==> config.mk <==
export PLATFORM = asap7
export DESIGN_NAME = rud_ripple_counter
export DESIGN_NICKNAME = d
export VERILOG_FILES = /design/src/rtl/rud_ripple_counter.sv
export SDC_FILE = /design/constraint.sdc
export NUM_CORES = 1
export LEC_CHECK = 0
export ABC_AREA = 1
export BUFFER_PORTS_ARGS = -buffer_cell BUFx2_ASAP7_75t_R
export CAP_MARGIN = 20
export CORE_AREA = 1.2 1.2 5.3 5.5
export CORNER = BC
export CTS_BUF_LIST = BUFx8_ASAP7_75t_R
export DETAILED_ROUTE_END_ITERATION = 8
export DIE_AREA = 0 0 6.5 6.7
export PLACE_DENSITY = 0.42
export SYNTH_ARGS = -nofsm -noshare
export SYNTH_HDL_FRONTEND = slang
export SYNTH_SLANG_ARGS = --single-unit
==> constraint.sdc <==
# times in ps, capacitances in fF
create_clock -name clk -period 210 [get_ports clk]
set_clock_uncertainty 20 [all_clocks]
set_input_delay 10.5 -clock clk [delete_from_list [all_inputs] [get_ports clk]]
set_output_delay 10.5 -clock clk [all_outputs]
set_load 5 [all_outputs]
==> src/rtl/rud_ripple_counter.sv <==
// -----------------------------------------------------------------------------
// rud_ripple_counter
//
// Asynchronous ripple up/down counter. Only stage 0 is clocked by clk; every
// higher stage is clocked by the output of the stage below it. The count
// direction comes from a mode register captured on falling clk edges, so a
// mode change settles well before the next rising edge starts a ripple.
//
// Each stage j>=1 is a pair of toggle flops (a, b) whose XOR is the stage
// output. 'a' advances on the falling edge of the lower stage (count up) and
// 'b' on its rising edge (count down). The stage clocks are the lower stage
// outputs themselves, never a mux, so flipping the mode cannot create a
// spurious edge and the count is preserved across a mode change.
//
// Ports:
//   clk    in   1      system clock; stage 0 toggles on the rising edge
//   reset  in   1      asynchronous active-low reset, clears all state
//   m      in   1      mode select: 0 = count up, 1 = count down
//   out    out  WIDTH  current count (sample on falling clk edges)
//   tc     out  1      terminal-count flag, only when RUD_TC_EN is defined
//
// Build option:
//   RUD_TC_EN  adds the combinational terminal-count output tc.
// -----------------------------------------------------------------------------
module rud_ripple_counter #(
  parameter int WIDTH = 3
) (
  input  logic             clk,
  input  logic             reset,
  input  logic             m,
`ifdef RUD_TC_EN
  output logic [WIDTH-1:0] out,
  output logic             tc
`else
  output logic [WIDTH-1:0] out
`endif
);

  // Settled stage outputs; each bit also serves as the clock of the next stage.
  wire [WIDTH-1:0] stage_s;

  logic m_d;
  logic m_q;
  logic s0_d;
  logic s0_q;

  // Next value of the mode register is simply the raw mode input.
  always_comb begin
    m_d = m;
  end

  // Mode register: captured on the falling clk edge, away from the ripple.
  always_ff @(negedge clk or negedge reset) begin
    if (!reset) begin
      m_q <= 1'b0;
    end else begin
      m_q <= m_d;
    end
  end

  // Stage 0 toggles on every rising clk edge in both directions.
  always_comb begin
    s0_d = ~s0_q;
  end

  // Stage 0 flop, clocked by the system clock.
  always_ff @(posedge clk or negedge reset) begin
    if (!reset) begin
      s0_q <= 1'b0;
    end else begin
      s0_q <= s0_d;
    end
  end

  assign stage_s[0] = s0_q;

  for (genvar j = 1; j < WIDTH; j++) begin : g_stage
    logic a_d;
    logic a_q;
    logic b_d;
    logic b_q;

    // Up-count flop toggles only when the mode register says up.
    always_comb begin
      if (m_q == 1'b0) begin
        a_d = ~a_q;
      end else begin
        a_d = a_q;
      end
    end

    // Down-count flop toggles only when the mode register says down.
    always_comb begin
      if (m_q == 1'b1) begin
        b_d = ~b_q;
      end else begin
        b_d = b_q;
      end
    end

    // Up-count flop: a falling lower stage is a carry when counting up.
    always_ff @(negedge stage_s[j-1] or negedge reset) begin
      if (!reset) begin
        a_q <= 1'b0;
      end else begin
        a_q <= a_d;
      end
    end

    // Down-count flop: a rising lower stage is a borrow when counting down.
    always_ff @(posedge stage_s[j-1] or negedge reset) begin
      if (!reset) begin
        b_q <= 1'b0;
      end else begin
        b_q <= b_d;
      end
    end

    // Either flop toggling flips the stage, so XOR gives the stage value.
    assign stage_s[j] = a_q ^ b_q;
  end

  assign out = stage_s;

`ifdef RUD_TC_EN
  // Terminal count: all ones when counting up, all zeros when counting down.
  always_comb begin
    if (!reset) begin
      tc = 1'b0;
    end else if (m_q == 1'b0) begin
      tc = &stage_s;
    end else begin
      tc = ~|stage_s;
    end
  end
`endif

endmodule

==> results of run 1 <==
## cells by family (layout without fill, tap and decap cells)
logic type                count (synthesis)  after routing  share of synthesized area, %
xor gates and xnor gates                  7              7                          32.8
buffers and inverters                     3             15                          4.35
DFF                                       6              6                          61.7
other                                     1              6                          1.19
## what timing repair did
action / CTS / global route
hold buffers: 4 / 0
setup endpoints to repair: 0 / 0
hold endpoints to repair: 1 / 0
## power groups by stage
stage,Sequential [uW],Clock (uW),Combinational [uW]
2_1_floorplan,14.2,2.60,2.80
3_3_place_gp,14.3,2.60,4.43
3_5_place_dp,14.3,2.60,4.47
4_1_cts,14.1,80.9,6.14
5_1_grt,14.1,83.0,6.64
6_report,14.1,80.2,6.11
## layout make-up
cell class | instances | share of cell area, %
repair buffers | 9 | 11.1
flip-flops and latches | 6 | 38.3
clock inverters | 2 | 1.47
multi-input cells | 7 | 20.4
inverters | 1 | 0.737
clock buffers | 3 | 8.85
well taps | 30 | 14.7
tie cells | 6 | 4.42
## registers in the layout, summed over array words and instances, names as in the netlist
signal and cells:
g_stage.a_q 2, g_stage.b_q 2, m_q 1, s0_q 1
## layer usage
layer | share of wire, % | vias to the layer above | track usage (%) | routed length, um
M7 | 0 | - | 0 | 0
M1 | - | 64 | - | -
M6 | 0 | 0 | 0 | 0
M4 | 12 | 5 | 1.36 | 6
M2 | 36 | 116 | 3.55 | 18
M3 | 44 | 11 | 2.90 | 22
M5 | 4.0 | 0 | 1.65 | 2
## how the worst min path moves through the flow
stage / from / to / slack [ps] / cells after the start
final: reset / s0_q / 7 / 5
after global routing: reset / s0_q / 11 / 5
after CTS: reset / s0_q / 8 / 5
after detailed placement: reset / s0_q / -5 / 1
after global placement: reset / s0_q / -5 / 1
after floorplan: reset / s0_q / -26 / 0
## critical path, cell delays in order
cell and delay, ps:
BUFx2 10, BUFx2 12, BUFx2 12, BUFx2 19
## cell usage after synthesis (all sizes together)
master / instances / area (um^2)
DFFASRHQN: 6 / 2.27
XOR2: 4 / 0.685
XNOR2: 3 / 0.525
INV: 2 / 0.0875
BUF: 1 / 0.0729
TIEHI: 1 / 0.0437
## through the flow
stage / hold slack (ps) / cell area (um^2) / instances
floorplan: -26.4 / 3.91 / 22
global placement: -5.23 / 5.07 / 56
detailed placement: -5.05 / 5.07 / 56
CTS: 7.62 / 5.93 / 64
global route: 10.7 / 5.93 / 64
finish: 7.08 / 5.93 / 64
==> reports/results.txt, run 1 <==
Status: finished, final reports clean
CTS tree: done
P_sw: 17.7 uW
Critical path endpoint: m_q
Routed WL: 50 um
Total die area: 43.6 um^2
Total grt overflow: 0
Area grow syn2layout: 60.9%
Reg2reg start: s0_q
Distinct cells, synth: 7
Clock share of power: 79.9%
CP Class: in -> async
I/O pin count: 6
Commonest non-fill, non-tap cells in the layout: BUFx2 (9), DFFASRHQNx1 (6), TIEHIx1 (6)
Design Power: 100 uW
Worst Setup SP: reset
# setup viols final: 0
Fin crit period: 140 ps
Most common cell after layout, fill and taps aside: BUFx2
Period utilisation layout: 66.6%
Power Dens Cells: 16900 nW/um^2
Share of cells above drive strength 1: 38.2%
Worst-Margin Slew: 52.2 ps
Pre-CTS setup slack: 49.8 ps
CP Capture Type: asynchronous set/reset pin
Yosys reg bits: 6
R2r setup slk: 131 ps
Max Slew Vio Count: 0
Core box area: 16.4 um^2
R2r endpoint: s0_q
Sw Ratio: 17.7%
Ys Warns: 1
Relative slew slack: 83.7%
Mean Syn Cell Area: 0.217 um^2
Clk slew on worst S/H paths: 7 ps
Ant. Diodes: 0
# fillers: 80
Initial core utilization: 22.5%
Tot GR Track Use: 1.87%
Post_cts resized: 0
DR iter-0 viols: 11
Largest net degree at the start of global routing: 7
Post-route ant nets: 0
Cell row count: 15
Fmax: 7260 MHz
Area occupied by multi-input gates: 1.21 um^2
First-pass GRT wire length: 94 um
HP Class: in -> async
Syn Inst Count: 17
Later-pin clock latency in the skew report: 30 ps
Number of max-cap violations: 0
Int Pwr: 82.7 uW
Fin. Hold Viols: 0
Utilization after layout: 36.2%
First-pass DRT Iterations: 2
Die width: 6.50 um
Number of global-route vias before repair: 231
Num CTS Buffers: 3
PnR worst setup slack: 70.1 ps
GP Congestion: 0.450
Die Y-Extent: 6.70 um
Seq/Total Area, Yosys: 61.7%
Worst-case reg-to-reg path depth: 0
RSZ-0062 raised after global routing: false
Via count: 196
Combinational share of power: 6.1%
DP HPWL: 37.5 um
Buffers on Ports: 5
Critical path required time: 134 ps
Post-DR wirelength/cell: 0.781 um
Crit-path max FO: 6
Max clock buf depth: 2
Seq pwr share: 14.0%
Residual DRC: 0
# H-tree levels: 1
Endpoints left unconstrained: 6
Register pins left without a clock: 4
Peak VDD IR: 0.00219 V
Leakage: 0.00280 uW
Fin nets: 38
Crit start category: input pin
Setup TNS: 0 ps
Vias per inst: 3.06
Post CTS Setup Buffer Count: 0
CP arrival: 63 ps
Mapped Area: 3.69 um^2
CTS Root Cell: BUFx8
Register area: 2.27 um^2
Power figures use the tool's default switching activity.
==> run 2: changes to the inputs <==
- clock period: 210 -> 130 ps (I/O delays scaled with it)
==> reports/results.txt, run 2 (synthesis gave the netlist of run 1 again) <==
Status: finished, final reports clean
R2r setup slk: 28 ps
Critical path depth: 2
Critical path endpoint: out[0]
# H-tree levels: 1
Area grow syn2layout: 66.0%
Ant. Diodes: 0
CTS tree: done
Worst Setup SP: s0_q
Via count: 203
Initial core utilization: 22.5%
M2 WL: 20 um
PnR worst setup slack: 1.63 ps
DP HPWL: 37 um
Core box area: 16.4 um^2
CP delay by family, top: flip-flops
# fillers: 87
Fin. Hold Viols: 0
Max clock buf depth: 2
Clk slew on worst S/H paths: 7 ps
Reg2reg start: s0_q
Fmax: 7790 MHz
Commonest non-fill, non-tap cells in the layout: BUFx2 (8), DFFASRHQNx1 (6), TIEHIx1 (6)
Residual DRC: 0
Top flop regs: g_stage.a_q (2), g_stage.b_q (2)
CP arrival: 102 ps
Crit-path max FO: 2
# setup viols final: 0
CP Capture Type: output port
HP Class: in -> async
R2r endpoint: s0_q
Number of global-route vias before repair: 228
Endpoints left unconstrained: 6
Utilization after layout: 37.3%
Worst-Margin Slew: 52.6 ps
I/O pin count: 6
Largest net degree at the start of global routing: 7
Pre-CTS setup slack: 13.8 ps
Total grt overflow: 0
Tot GR Track Use: 1.94%
Total die area: 43.6 um^2
Post-route ant nets: 0
M3 wire length: 24 um
First-pass DRT Iterations: 2
Fin crit period: 128 ps
CP max stage delay: 42 ps
RSZ-0062 raised after global routing: true
Worst-path cell chain: INVx1, BUFx3
Relative slew slack: 83.5%
Worst-case reg-to-reg path depth: 2
CP Buf/Inv Count: 2
Most common cell after layout, fill and taps aside: BUFx2
Critical path required time: 104 ps
M4 WL: 6 um
Fin nets: 40
Crit start category: flop
GP Congestion: 0.450
Die Y-Extent: 6.70 um
Max Slew Vio Count: 0
Vias per inst: 3.08
DR iter-0 viols: 11
Later-pin clock latency in the skew report: 30 ps
Peak VDD IR: 0.00353 V
Register pins left without a clock: 4
Number of max-cap violations: 0
Critical Path Slowest Stage Cell: DFFASRHQNx1
Num CTS Buffers: 3
Post-DR wirelength/cell: 0.803 um
Power Dens Cells: 26500 nW/um^2
First-pass GRT wire length: 99 um
CTS Root Cell: BUFx8
Buffers on Ports: 5
Die width: 6.50 um
CP Class: reg -> out
Routed WL: 53 um
Cell row count: 15
Period utilisation layout: 98.7%
Leakage: 0.00306 uW
Share of cells above drive strength 1: 41.7%
run 2: cell types whose count changed in the layout (fill, tap and decap cells not counted), sizes merged:
cell / change
BUF: +2
run 2: cell type report:
class	count	area, um^2	share of cell area [%]
Sequential cell	6	2.27	37.1
Multi-Input combinational cell	7	1.21	19.8
Tap cell	30	0.875	14.3
Timing Repair Buffer	11	0.846	13.8
Clock buffer	3	0.525	8.57
Tie cell	6	0.262	4.29
Clock inverter	2	0.0875	1.43
Inverter	1	0.0437	0.714
run 2: power by group:
part	leakage (uW)	internal, uW	switching [uW]	total, uW
Clock	0.000489	107	22.4	129
Sequential	0.000738	21.2	1.61	22.8
Combinational	0.00183	5.41	4.47	9.88
run 2: timing repair:
item                                    in CTS  in global routing
setup buffers                                1                  1
endpoints found under the hold margin        1                  0
hold buffers                                 4                  0
gates resized for setup                      1                  0
endpoints found under the setup margin       1                  1
run 2: worst min path at each step:
stage	endpoint	startpoint	slack (ps)	cells after the start
3_5_place_dp	s0_q	reset	-9	1
5_1_grt	s0_q	reset	7	5
2_1_floorplan	s0_q	reset	-30	0
6_report	s0_q	reset	3	5
3_3_place_gp	s0_q	reset	-9	1
4_1_cts	s0_q	reset	4	5
run 2: per-layer routing:
layer	vias to the layer above	share of wire [%]	GRT usage (%)
M3	11	45	3.20
M1	68	-	-
M6	0	0	0
M5	0	3.8	1.65
M2	119	38	3.47
M7	-	0	0
M4	5	11	1.45
run 2: stage by stage:
stage	instances	hold WS (ps)	setup TNS, ps	power (uW)	instance area, um^2
floorplan	22	-30.4	0	31.7	3.91
global placement	56	-9.24	0	34.4	5.07
detailed placement	56	-8.99	0	34.4	5.07
CTS	65	3.66	0	163	6.04
global route	66	6.81	-2.60	168	6.12
finish	66	3.14	0	162	6.12
run 2: worst min-delay path, cell delays in order:
cell and delay (ps):
BUFx2 10, BUFx2 11, BUFx2 11, BUFx2 18, BUFx2 16
